[config.mk]
export PLATFORM = ihp-sg13g2
export DESIGN_NAME = pc_sequencer
export DESIGN_NICKNAME = d
export VERILOG_FILES = /design/src/rtl/pc_sequencer.sv
export SDC_FILE = /design/constraint.sdc
export NUM_CORES = 1
export LEC_CHECK = 0
export BUFFER_PORTS_ARGS = -buffer_cell sg13g2_buf_2
export CORE_MARGIN = 24
export CORE_UTILIZATION = 47
export DETAILED_ROUTE_END_ITERATION = 8
export GPL_TIMING_DRIVEN = 0
export MAX_ROUTING_LAYER = Metal4
export PLACE_DENSITY = 0.76
export SKIP_LAST_GASP = 1
export SYNTH_ARGS = -nofsm -noshare
export SYNTH_HDL_FRONTEND = slang
export SYNTH_SLANG_ARGS = --single-unit
[constraint.sdc]
create_clock -name clk -period 1.1 [get_ports clk]
set_clock_uncertainty 0.2 [all_clocks]
set_input_delay 0.22 -clock clk [delete_from_list [all_inputs] [get_ports clk]]
set_output_delay 0.22 -clock clk [all_outputs]
set_load 0.02 [all_outputs]
[src/rtl/pc_sequencer.sv]
`default_nettype none
// ============================================================================
//  Module      : pc_sequencer
//  Description : Program-counter sequencer for a small instruction fetch unit.
//                Walks the pc sequentially, honours jump / conditional branch
//                redirects, stalls without losing an address, halts and
//                restarts under control of run.  All outputs are registered.
//  Revision    : 1.0 - initial release
// ============================================================================
module pc_sequencer #(
   parameter logic [7:0] RESET_PC = 8'h00,
   parameter logic [7:0] PC_MAX   = 8'hFF
) (
   input  logic       clk,
   input  logic       reset,
   input  logic       run,
   input  logic       stall,
   input  logic       halt,
   input  logic       jump,
   input  logic       branch,
   input  logic       cond,
   input  logic [7:0] target,
   output logic [7:0] pc,
   output logic       pc_valid,
   output logic [1:0] state,
   output logic [7:0] fetch_count,
   output logic       wrap
);

   typedef enum logic [1:0] {
      ST_IDLE   = 2'b00,
      ST_FETCH  = 2'b01,
      ST_STALL  = 2'b10,
      ST_HALTED = 2'b11
   } state_t;

   state_t     r_state;
   logic [7:0] r_pc;
   logic       r_pc_valid;
   logic [7:0] r_fetch_count;
   logic       r_wrap;

   logic [7:0] w_next_pc;
   logic       w_next_wrap;

   // Address to fetch after a FETCH cycle with no halt/stall: redirect or
   // sequential, folding anything past PC_MAX back to RESET_PC.
   always_comb begin
      w_next_pc   = r_pc + 8'd1;
      w_next_wrap = 1'b0;
      if (jump || (branch && cond)) begin
         if (target > PC_MAX) begin
            w_next_pc   = RESET_PC;
            w_next_wrap = 1'b1;
         end else begin
            w_next_pc   = target;
         end
      end else if (r_pc == PC_MAX) begin
         w_next_pc   = RESET_PC;
         w_next_wrap = 1'b1;
      end
   end

   // Sequencer state, pc and status flags; reset clears everything at once.
   always_ff @(posedge clk or negedge reset) begin
      if (!reset) begin
         r_state       <= ST_IDLE;
         r_pc          <= RESET_PC;
         r_pc_valid    <= 1'b0;
         r_fetch_count <= 8'h00;
         r_wrap        <= 1'b0;
      end else begin
         // Count cycles in which the presented pc was a live fetch.
         if (r_pc_valid && (r_fetch_count != 8'hFF)) begin
            r_fetch_count <= r_fetch_count + 8'd1;
         end

         case (r_state)
            ST_IDLE: begin
               r_pc <= RESET_PC;
               if (run) begin
                  r_state    <= ST_FETCH;
                  r_pc_valid <= 1'b1;
               end
            end

            ST_FETCH: begin
               if (halt) begin
                  r_state    <= ST_HALTED;
                  r_pc_valid <= 1'b0;
               end else if (stall) begin
                  // Current pc is held so it is re-presented on release.
                  r_state    <= ST_STALL;
                  r_pc_valid <= 1'b0;
               end else begin
                  r_pc   <= w_next_pc;
                  r_wrap <= r_wrap | w_next_wrap;
               end
            end

            ST_STALL: begin
               if (halt) begin
                  r_state <= ST_HALTED;
               end else if (!stall) begin
                  r_state    <= ST_FETCH;
                  r_pc_valid <= 1'b1;
               end
            end

            ST_HALTED: begin
               // A fresh rising run is needed to restart, so go via IDLE.
               if (!run) begin
                  r_state <= ST_IDLE;
                  r_pc    <= RESET_PC;
               end
            end

            default: begin
               r_state    <= ST_IDLE;
               r_pc       <= RESET_PC;
               r_pc_valid <= 1'b0;
            end
         endcase
      end
   end

   assign pc          = r_pc;
   assign pc_valid    = r_pc_valid;
   assign state       = r_state;
   assign fetch_count = r_fetch_count;
   assign wrap        = r_wrap;

endmodule
`default_nettype wire

# Word-level counts from Yosys, hierarchy flattened
# Cells that the tools add are included.
# Widths: inputs -> output; s select.
[totals]
regBits = 20
in_bits = 16
elab_cells = 54
out_inout_bits = 20
[op_classes]
reduce_logical = 10
addsub = 2
muxes = 21
bitwise = 3
eq_ne = 13
[op_table]
columns = ["op", "count"]
rows = [
  ["$mux 8", 5],
  ["$pmux 8 s3", 1],
  ["$add 8x1->8 const B", 2],
  ["$mux 2", 6],
  ["$ne 2x2->1 const B", 6],
  ["$eq 8x8->1 const B", 1],
  ["$ne 8x8->1 const B", 1],
  ["$pmux 2 s4", 1],
  ["$reduce_and 4->1", 2],
  ["$mux 1", 7],
  ["$ne 3x3->1 const B", 2],
  ["$reduce_bool 3->1", 2],
  ["$reduce_and 5->1", 1],
  ["$eq 2x2->1 const B", 2],
  ["$pmux 1 s3", 1],
  ["$reduce_and 3->1", 1],
  ["$eq 2x1->1 const B", 1],
  ["$logic_and 1x1->1", 2],
  ["$logic_not 2->1", 1],
  ["$not 1->1", 2],
  ["$logic_or 1x1->1", 1],
  ["$or 1x1->1", 1],
]

# Logic depth before layout (Yosys ltp)
# Gate-level depths: netlist of run 1.
[logic_depth]
depth_word = 6
ltp_mapped = 6
mapped_depth_nobuf = 4

# Least setup slack after synthesis of run 1
# No wires, ideal clock.
[synth_timing]
path_type = "reg-to-reg"
from = "register r_pc_valid, in the netlist pc_valid"
to = "register r_fetch_count[6], in the netlist fetch_count[6]"
period_less_slack_ns = 1.214
arrival_time_ns = 0.891
setup_slack_ns = -0.114
path_stages_with_launch = 5
cell_sequence = "dfrbpq_1 > and4_1 > and2_1 > and3_1 > mux2_1"
[synth_between]
elab_chain_len = 1
[synth_rtl]
columns = ["element", "line_no", "rtl"]
rows = [
  ["start, declared", "39", "logic r_pc_valid;"],
  ["start signal, assigned", "69", "r_pc_valid <= 1'b0;"],
  ["start signal, assigned", "83", "r_pc_valid <= 1'b1;"],
  ["start signal, assigned", "90", "r_pc_valid <= 1'b0;"],
  ["$logic_and 1x1->1", "74", "if (r_pc_valid && (r_fetch_count != 8'hFF)) begin"],
  ["end signal, assigned", "75", "r_fetch_count <= r_fetch_count + 8'd1;"],
  ["end, declared", "40", "logic [7:0] r_fetch_count;"],
]
# Every way passes these cells.
# A chain may end at the register's enable or synchronous reset.

# Final worst setup path of run 1
[layout_timing]
from = "register r_state[1], in the netlist state[1]"
to = "register r_pc[3], in the netlist pc[3]"
[layout_between]
elab_chain_len = 3
elab_cells_between_ends = 9
cone_classes = "5 x eq/ne; 1 x mux; 3 x reduce/logical"
[layout_rtl]
columns = ["element", "line_no", "rtl"]
rows = [
  ["start, declared", "37", "state_t r_state;"],
  ["start signal, assigned", "67", "r_state <= ST_IDLE;"],
  ["start signal, assigned", "82", "r_state <= ST_FETCH;"],
  ["start signal, assigned", "89", "r_state <= ST_HALTED;"],
  ["$eq 2x1->1 (tied with other cells)", "78", "case (r_state)"],
  ["$ne 2x2->1 (no source line) / $reduce_bool 3->1 (equally long branches)", "-", ""],
  ["$reduce_and 4->1 (no source line)", "-", ""],
  ["end signal, assigned", "96", "r_pc <= w_next_pc;"],
  ["end, declared", "38", "logic [7:0] r_pc;"],
]
# Several ways; a longest one is shown, not always the timed one.

==> reports/results.txt, run 1 <==
Seq pwr share: 0.511
Ys Warns: 1
Initial Util: 0.515
Share of cells above drive strength 1: 0.374
Synth unique cells: 27
Num CTS Buffers: 5
Clk Latency, worst-skew pair: 0.19 ns
Post-synthesis register bit count: 20
Post-synth top area cell: dfrbpq_1
R2r worst-path depth: 6
Comb pwr share: 0.396
Commonest cells post-synth: dfrbpq_1, o21ai_1, inv_1, nand2_1
Core Area: 4010 sq um
Die X: 114 um
Tcrit/Tclk final: 1.08
H-tree depth: 2
I/O pin cnt: 36
Run status: finished, violations left
Most used flip-flop cell after synthesis: dfrbpq_1
DIE AREA: 13,100 sq um
Layout Cells excl Fill: 206
Clock Root Buffer: buf_2
Tapcell Cnt: 0
Largest buffer count on any clock path: 2
Initial antenna violation count: 0
Pins over their fanout limit: 0
Setup WS post-layout: -0.0899 ns
Syn-to-layout area delta: 36.3%
Wire length per cell: 26.1 um
Hold Path Class: primary input to register
Avg Cell Area, Syn: 15.6 sq um
First-pass GRT wire length: 7.75 mm
Failing checks: negative setup slack
Worst-Margin Slew: 0.239 ns
Die Y: 114 um
Post-route cell area: 2810 sq um
Post-synth top area share: 0.475
Sw frac: 0.323
Final Max Slew Viols: 0
Critical path launch point: state[1]$_DFFE_PN0P_
Routed vias: 1,254
Placer's final routability congestion estimate: 0.648
Peak VDD IR: 17.6 mV
Total placed cells including tap cells: 174
FP Rows: 16
Clock network fraction of design power: 0.093
All-layer global routing usage: 0.0775
Final wirelength: 5.38 mm
Via/cell ratio: 6.09
WP data required: 0.96 ns
Vias in the first global route: 1,174
Endpoints failing setup: 10
Endpoints failing hold: 0
Clk sink count: 20
Data arrival, critical path: 1.05 ns
Slew margin rel.: 0.904
Leak pwr: 95.7 nW
CTS tree: done
DRC: 0
Layout Nets: 221
Reg clk slew, reported paths: 0.07 ns
Setup CP Type: register to register
Largest net degree at the start of global routing: 9
HPWL after detailed placement: 3.56 mm
Area contributors post-synth: dfrbpq_1, o21ai_1, a21oi_1, nand2_1, and2_1
Initial DRC count: 106
Crit Reg-Reg Endpoint: pc[3]$_DFFE_PN0P_
N_diodes: 0
Top-count cell post-synth: dfrbpq_1
Synthesized area: 2060 sq um
Pwr dens: 1070 nW/um^2
Worst-path maximum fanout: 5
Int Power: 2.03 mW
Synth Instances: 132
Post-Syn Nets: 148
Crit path capture: pc[3]$_DFFE_PN0P_
Grt total ovfl: 0
RSZ-0062 raised after global routing: true
Hold Buf Count CTS: 0
Seq/Total Area, Yosys: 0.475
CP Capture Type: register
Cell Area, Placed: 2450 sq um
IO buf count: 35
CP Launch Type: register
Max Freq: 840 MHz
First-pass detailed-route iteration total: 4
Max Cap Viol: 0
Post-route ant nets: 0
R2R Setup Slk: -0.09 ns
Min Tclk post-route: 1.19 ns
FF-to-FF Start: state[1]$_DFFE_PN0P_
Net Sw Power: 0.969 mW
==> cell usage in the layout, fill, tap and decap left out, types with 3 or more instances in the layout <==
cell,netlist,layout
buf_2,1,45
buf_1,0,24
o21ai_1,19,19
inv_1,11,11
nand2_1,11,11
dfrbpq_2,0,11
nor2_1,10,9
a21oi_1,10,9
dfrbpq_1,20,9
nand3_1,7,7
and2_1,8,7
buf_8,0,6
buf_4,3,4
nor3_2,1,4
a22oi_1,4,4
nand4_1,3,3
==> per-layer routing <==
| layer | up-vias | routed length [um] | global-route usage |
|---|---|---|---|
| Metal3 | 55 | 2250 | 0.0800 |
| Metal4 | 0 | 324 | 0.00186 |
| Metal1 | 626 | - | - |
| Metal2 | 573 | 2810 | 0.150 |
| Metal5 | - | 0 | - |
==> final cells by class <==
cell class,count,area (sq um)
flip-flops and latches,20,1000
plain buffers,4,70.8
repair buffers,67,644
inverters,11,59.9
clock buffers,8,67.1
fillers,185,1190
multi-input cells,96,971
==> worst min path at each step <==
| stage | cells past startpoint | startpoint | end | slack, ns |
|---|---|---|---|---|
| after floorplan | 0 | reset | fetch_count[3]$_DFFE_PN0P_ | 0.12 |
| after global placement | 2 | wrap$_DFFE_PN0P_ | wrap$_DFFE_PN0P_ | 0.07 |
| after detailed placement | 2 | wrap$_DFFE_PN0P_ | wrap$_DFFE_PN0P_ | 0.07 |
| after CTS | 3 | run | state[0]$_DFFE_PN0P_ | 0.02 |
| after global routing | 3 | target[0] | pc[0]$_DFFE_PN0P_ | 0.02 |
| final | 3 | run | state[0]$_DFFE_PN0P_ | 0.03 |
==> power by group through the flow <==
| stage | sequential, mW | clock, mW | combinational, mW |
|---|---|---|---|
| after floorplan | 1.68 | 0 | 0.453 |
| after global placement | 1.56 | 0 | 0.879 |
| after detailed placement | 1.57 | 0 | 0.933 |
| after CTS | 1.52 | 0.285 | 1.06 |
| after global routing | 1.56 | 0.311 | 1.31 |
| final | 1.53 | 0.280 | 1.19 |
==> critical path, cell delays in order (launching register included) <==
cell and delay (ns):
dfrbpq_2 0.21, buf_8 0.08, nand2b_2 0.13, buf_1 0.10
nor2_1 0.16, o21ai_1 0.12, o21ai_1 0.07
==> logic make-up (layout without fill, tap and decap cells) <==
group           Yosys count  after routing  share of synthesized area
compound gates           35             35                      0.161
simple gates             58             58                      0.263
mux                       2              2                     0.0176
xor+xnor                  1              1                    0.00704
flops                    20             20                      0.475
buf+inv                  16             90                     0.0765
==> metrics by stage <==
stage / util / setup slack, ns / hold slack [ns] / power, mW / setup TNS [ns]
detailed placement: 0.611 / -0.395 / 0.0728 / 2.51 / -2.70
floorplan: - / -0.0388 / 0.117 / 2.13 / -0.0604
global route: 0.702 / -0.140 / 0.0154 / 3.18 / -1.03
CTS: 0.675 / -0.0346 / 0.0239 / 2.86 / -0.138
finish: 0.702 / -0.0899 / 0.0332 / 3.00 / -0.478
global placement: 0.599 / -0.146 / 0.0708 / 2.44 / -0.820
==> timing repair <==
item | 4_1_cts | 5_1_grt
setup buffers | 21 | 4
setup endpoints to repair | 15 | 18
pin swaps | 14 | 10
resized for setup | 15 | 13
==> state kept, by name, indices dropped and copies added, names as in the netlist <==
name and cells:
fetch_count 8, pc 8, state 2, pc_valid 1
wrap 1
Power figures use the tool's default switching activity.
==> run 2, diff against run 1 <==
PLACE_DENSITY = unset   (was 0.76)
PLACE_DENSITY_LB_ADDON = 0.2   (was unset)
==> run 2 against run 1 <==
Effect of this change: the flow still finishes with violations (negative setup slack); die area unchanged; hold slack improved by 0.023 ns; first-iteration DRC count increased by 47%; global-route usage increased by 0.079 points; critical endpoint unchanged; largest power group unchanged.
==> reports/results.txt, run 2 (same netlist as run 1, synthesis figures left out) <==
Run status: finished, violations left
Failing checks: negative setup slack
Post-route ant nets: 0 (unchanged)
Clock network fraction of design power: 0.091 (-0.002)
Metal2 wire length: 2.90 mm (+3.2%)
Comb pwr share: 0.410 (+0.014)
Data arrival, critical path: 1.05 ns (about the same)
I/O pin cnt: 36 (unchanged)
Peak VDD IR: 6.62 mV (-62%)
Tcrit/Tclk final: 1.07 (-0.00950)
Clock Root Buffer: buf_2
Metal4 wire len: 363 um (+12%)
N_diodes: 0 (unchanged)
Hold Path Class: primary input to register
Max Cap Viol: 0 (unchanged)
Final Max Slew Viols: 0 (unchanged)
Via/cell ratio: 6.05 (-0.69%)
Pwr dens: 1050 nW/um^2 (-1.2%)
First-pass GRT wire length: 7.99 mm (+3.1%)
Share of cells above drive strength 1: 0.374 (+0.000643)
Slowest CP cell: dfrbpq_2
Setup WS post-layout: -0.0794 ns (+0.0105 ns)
Worst Path Buf+Inv: 3 (+1)
Tapcell Cnt: 0 (unchanged)
Die Y: 114 um (unchanged)
Metal3 WL post-DR: 2.30 mm (+2.4%)
Worst Hold End: pc[0]$_DFFE_PN0P_
H-tree depth: 2 (unchanged)
Critical path depth: 7 (+1)
HPWL after detailed placement: 3.63 mm (+1.9%)
CP top delay family: buffers and inverters
Worst Hold Depth: 3 (unchanged)
Setup CP Type: register to register
DRC: 0 (unchanged)
Hold Buf Count CTS: 0 (unchanged)
WP data required: 0.97 ns (about the same)
Initial DRC count: 156 (+47%)
Max Freq: 848 MHz (+0.89%)
Clk sink count: 20 (unchanged)
Initial Util: 0.515 (unchanged)
Final wirelength: 5.56 mm (+3.4%)
Vias in the first global route: 1,212 (+3.2%)
First-pass detailed-route iteration total: 4 (unchanged)
Reg clk slew, reported paths: 0.07 ns (about the same)
Endpoints failing setup: 7 (-3)
Placer's final routability congestion estimate: 0.595 (-8.1%)
Leak pwr: 89.2 nW (-6.8%)
Min Tclk post-route: 1.18 ns (-0.0105 ns)
Initial antenna violation count: 0 (unchanged)
Core Area: 4010 sq um (unchanged)
All-layer global routing usage: 0.0783 (+0.000785)
Crit-path cells: buf_8, buf_1, nand3_1, buf_1, nor3_2, o21ai_1, o21ai_1
Pins over their fanout limit: 0 (unchanged)
Crit Reg-Reg Endpoint: pc[3]$_DFFE_PN0P_
Clk Latency, worst-skew pair: 0.19 ns (about the same)
Largest stage delay, worst path: 0.21 ns (about the same)
CP Launch Type: register
RSZ-0062 raised after global routing: true
CTS tree: done
R2R Setup Slk: -0.08 ns (about the same)
DIE AREA: 13,100 sq um (unchanged)
Net Sw Power: 1.00 mW (+3.3%)
Most frequent cells in the layout: buf_2, buf_1, o21ai_1, dfrbpq_2
IO buf count: 35 (unchanged)
Slew margin rel.: 0.897 (-0.00733)
Worst Hold Launch: target[0]
Sw frac: 0.323 (about the same)
Worst slack, placed: -0.404 ns (-0.00973 ns)
Largest buffer count on any clock path: 2 (unchanged)
Largest net degree at the start of global routing: 9 (unchanged)
R2r worst-path depth: 7 (+1)
Seq pwr share: 0.499 (-0.012)
Grt total ovfl: 0 (unchanged)
Worst-Margin Slew: 0.258 ns (+0.0184 ns)
CP Capture Type: register
Num CTS Buffers: 5 (unchanged)
Worst-path maximum fanout: 5 (unchanged)
FP Rows: 16 (unchanged)
Wire length per cell: 25.4 um (-2.8%)
Syn-to-layout area delta: 42.5%
Int Power: 2.10 mW (+3.2%)
Commonest non-fill, non-tap cell in the layout: buf_2
Routed vias: 1,324 (+5.6%)
Layout Nets: 234 (+5.9%)
Die X: 114 um (unchanged)
TNS Setup: -0.334 ns (+0.144 ns)
FF-to-FF Start: pc[0]$_DFFE_PN0P_
Worst hold slack: 0.0560 ns (+0.0228 ns)
Endpoints failing hold: 0 (unchanged)
## run 2: layout make-up
class	count	area, sq um
Sequential cell	20	1000
Fill cell	181	1070
Buffer	4	52.6
Timing Repair Buffer	80	755
Inverter	11	59.9
Clock buffer	8	67.1
Multi-Input combinational cell	96	1000
## run 2: worst max-delay path by stage
stage | from | endpoint | slack [ns]
after floorplan | fetch_count[2]$_DFFE_PN0P_ | fetch_count[6]$_DFFE_PN0P_ | -0.04
after global placement | halt | wrap$_DFFE_PN0P_ | -0.14
after detailed placement | cond | pc[3]$_DFFE_PN0P_ | -0.40
after CTS | state[1]$_DFFE_PN0P_ | wrap$_DFFE_PN0P_ | -0.05
after global routing | pc[0]$_DFFE_PN0P_ | pc[6]$_DFFE_PN0P_ | -0.13
final | pc[0]$_DFFE_PN0P_ | pc[3]$_DFFE_PN0P_ | -0.08
## run 2: power groups by stage
stage / logic (mW) / clock network, mW / registers (mW)
6_report: 1.27 / 0.282 / 1.55
5_1_grt: 1.38 / 0.316 / 1.58
4_1_cts: 1.06 / 0.288 / 1.53
3_5_place_dp: 0.938 / 0 / 1.57
3_3_place_gp: 0.877 / 0 / 1.56
2_1_floorplan: 0.453 / 0 / 1.68
## run 2: tightest hold or removal path, stage by stage
cell     delay, ns
buf_2         0.06
a21oi_1       0.08
o21ai_1       0.06
## run 2: metrics by stage
stage | power [mW] | std cells | util | cell area (sq um)
finish | 3.10 | 219 | 0.734 | 2940
global route | 3.27 | 219 | 0.734 | 2940
CTS | 2.88 | 196 | 0.677 | 2710
detailed placement | 2.51 | 174 | 0.611 | 2450
global placement | 2.44 | 167 | 0.599 | 2400
floorplan | 2.13 | 132 | - | 2080
## run 2: timing repair
item	4_1_cts	5_1_grt
setup buffers	16	26
gates resized for setup	21	13
setup endpoints to repair	12	17
pin swaps	14	15
## run 2: routing by layer
metal   track usage  vias up  part of all wire
Metal1            -      654                 -
Metal2        0.150      601              0.52
Metal3       0.0814       69              0.41
Metal4      0.00260        0             0.065
Metal5            -        -                 0
==> run 3, diff against run 2 <==
CORE_MARGIN = 20   (was 24)
GPL_ROUTABILITY_DRIVEN = 0   (was unset)
==> run 3 against run 2 <==
Effect of this change: the flow still finishes with violations (negative setup slack); fmax grew 2.4%; utilization is 1.0 points lower; wire length shrank 9.7%; cell count is 3.7% lower; final area shrank 2.1%; critical endpoint is now wrap$_DFFE_PN0P_; largest power group unchanged.
==> reports/results.txt, run 3 (same netlist as run 1, synthesis figures left out) <==
Hold Buf Count CTS: 0 (unchanged)
Crit-path cells: and4_2, nand3_1, buf_1, buf_1, o21ai_1
First-pass GRT wire length: 7.19 mm (-10%)
Syn-to-layout area delta: 39.5%
Crit path capture: wrap$_DFFE_PN0P_
Via/cell ratio: 5.91 (-2.2%)
WP data required: 0.97 ns (about the same)
Area taken by multi-input logic gates: 994 sq um (-0.72%)
Clock Root Buffer: buf_2
Seq pwr share: 0.507 (+0.008)
Slew margin rel.: 0.908 (+0.0113)
Initial antenna violation count: 0 (unchanged)
Pins over their fanout limit: 0 (unchanged)
Crit Reg-Reg Endpoint: wrap$_DFFE_PN0P_
FF-to-FF Start: pc[1]$_DFFE_PN0P_
Net Sw Power: 0.958 mW (-4.3%)
Slowest CP cell: and4_2
Data arrival, critical path: 1.02 ns (-0.03 ns)
Routed vias: 1,247 (-5.8%)
Final Max Slew Viols: 0 (unchanged)
Wire length per cell: 23.8 um (-6.3%)
Clock network fraction of design power: 0.088 (-0.003)
Commonest non-fill, non-tap cell in the layout: buf_2
Initial Util: 0.519 (+0.00376)
Worst path most repeated cell: buf_1
Critical path launch point: pc[1]$_DFFE_PN0P_
All-layer global routing usage: 0.0826 (+0.00431)
TNS Setup: -0.119 ns (+0.216 ns)
Min Tclk post-route: 1.15 ns (-0.0277 ns)
DRC: 0 (unchanged)
H-tree depth: 2 (unchanged)
Core Area: 3980 sq um (-0.72%)
Failing checks: negative setup slack
Sw frac: 0.321 (-0.00232)
Setup CP Type: register to register
Peak VDD IR: 6.93 mV (+4.8%)
Final wirelength: 5.02 mm (-9.7%)
Num CTS Buffers: 5 (unchanged)
RSZ-0062 raised after global routing: true
Largest net degree at the start of global routing: 9 (unchanged)
Post-route ant nets: 0 (unchanged)
IO buf count: 35 (unchanged)
CTS tree: done
Share of cells above drive strength 1: 0.374 (about the same)
Initial DRC count: 93 (-40%)
N_diodes: 0 (unchanged)
Total chip power: 2.99 mW (-3.6%)
Layout Cells excl Fill: 211 (-3.7%)
Hold Path Class: primary input to register
DIE AREA: 11,300 sq um (-14%)
Clk Latency, worst-skew pair: 0.19 ns (about the same)
CP Launch Type: register
Largest stage delay, worst path: 0.22 ns (about the same)
Int Power: 2.03 mW (-3.3%)
Max Cap Viol: 0 (unchanged)
Endpoints failing hold: 0 (unchanged)
Grt total ovfl: 0 (unchanged)
Pwr dens: 1040 nW/um^2 (-1.6%)
Reg clk slew, reported paths: 0.06 ns (about the same)
First-pass detailed-route iteration total: 4 (unchanged)
Tapcell Cnt: 0 (unchanged)
Run status: finished, violations left
Layout Nets: 227 (-3.0%)
Worst-path maximum fanout: 4 (-1)
Worst-Margin Slew: 0.229 ns (-0.0284 ns)
Largest buffer count on any clock path: 2 (unchanged)
Worst hold slack: 0.0351 ns (-0.0209 ns)
Register area: 998 sq um (-0.54%)
Leak pwr: 87.8 nW (-1.6%)
Most frequent cells in the layout: buf_2, buf_1, o21ai_1, inv_1
Die Y: 106 um (-7.0%)
Clk sink count: 20 (unchanged)
HPWL after detailed placement: 3.39 mm (-6.8%)
R2R Setup Slk: -0.05 ns (+0.03 ns)
Vias in the first global route: 1,111 (-8.3%)
Comb pwr share: 0.405 (-0.005)
Endpoints failing setup: 5 (-2)
Tcrit/Tclk final: 1.05 (-0.0252)
R2r worst-path depth: 5 (-2)
Max Freq: 868 MHz (+2.4%)
Die X: 106 um (-7.0%)
I/O pin cnt: 36 (unchanged)
Total placed cells including tap cells: 174 (unchanged)
Setup WS post-layout: -0.0517 ns (+0.0277 ns)
CP Capture Type: register
FP Rows: 16 (unchanged)
Filler instances: 196 (+8.3%)
## run 3: cell types whose count changed in the layout (fill, tap and decap cells not counted), moves of 2 or more
cell / delta
nor3_2: -2
nor3_1: +2
dfrbpq_2: -3
dfrbpq_1: +3
buf_1: -8
## run 3: final cells by class
class,count,area share
Sequential cell,20,0.347
Clock buffer,7,0.0208
Timing Repair Buffer,73,0.245
Buffer,4,0.0214
Multi-Input combinational cell,96,0.346
Inverter,11,0.0208
## run 3: power groups by stage
stage / logic, mW / clock network [mW] / registers [mW]
after floorplan: 0.453 / 0 / 1.68
after global placement: 0.874 / 0 / 1.56
after detailed placement: 0.929 / 0 / 1.57
after CTS: 1.00 / 0.269 / 1.53
after global routing: 1.32 / 0.308 / 1.54
final: 1.21 / 0.264 / 1.51
## run 3: critical path: cells and delay by family (launching register included)
| family | cells | cell delay, ns |
|---|---|---|
| buf+inv | 2 | 0.16 |
| flops | 1 | 0.21 |
| compound gates | 1 | 0.08 |
| simple gates | 2 | 0.37 |
## run 3: worst min path at each step
stage / from / to / slack (ns) / cells past startpoint
after floorplan: reset / fetch_count[3]$_DFFE_PN0P_ / 0.12 / 0
after global placement: wrap$_DFFE_PN0P_ / wrap$_DFFE_PN0P_ / 0.07 / 2
after detailed placement: wrap$_DFFE_PN0P_ / wrap$_DFFE_PN0P_ / 0.08 / 2
after CTS: target[0] / pc[0]$_DFFE_PN0P_ / 0.03 / 3
after global routing: target[2] / pc[2]$_DFFE_PN0P_ / 0.02 / 3
final: run / state[0]$_DFFE_PN0P_ / 0.04 / 3
## run 3: what timing repair did
action,4_1_cts,5_1_grt
pin swaps,14,20
setup buffers,19,13
gates resized for setup,10,20
endpoints found under the setup margin,14,19
## run 3: metal layers
metal | part of all wire | vias up | wire, um | GRT usage
Metal1 | - | 638 | - | -
Metal2 | 0.54 | 564 | 2700 | 0.155
Metal3 | 0.41 | 45 | 2050 | 0.0899
Metal4 | 0.054 | 0 | 273 | 0.000439
Metal5 | 0 | - | 0 | -
## run 3: stage by stage
| stage | setup WS (ns) | util | cell area, sq um |
|---|---|---|---|
| CTS | -0.0653 | 0.666 | 2650 |
| floorplan | -0.0388 | - | 2080 |
| finish | -0.0517 | 0.724 | 2880 |
| detailed placement | -0.396 | 0.616 | 2450 |
| global placement | -0.155 | 0.603 | 2400 |
| global route | -0.0976 | 0.724 | 2880 |
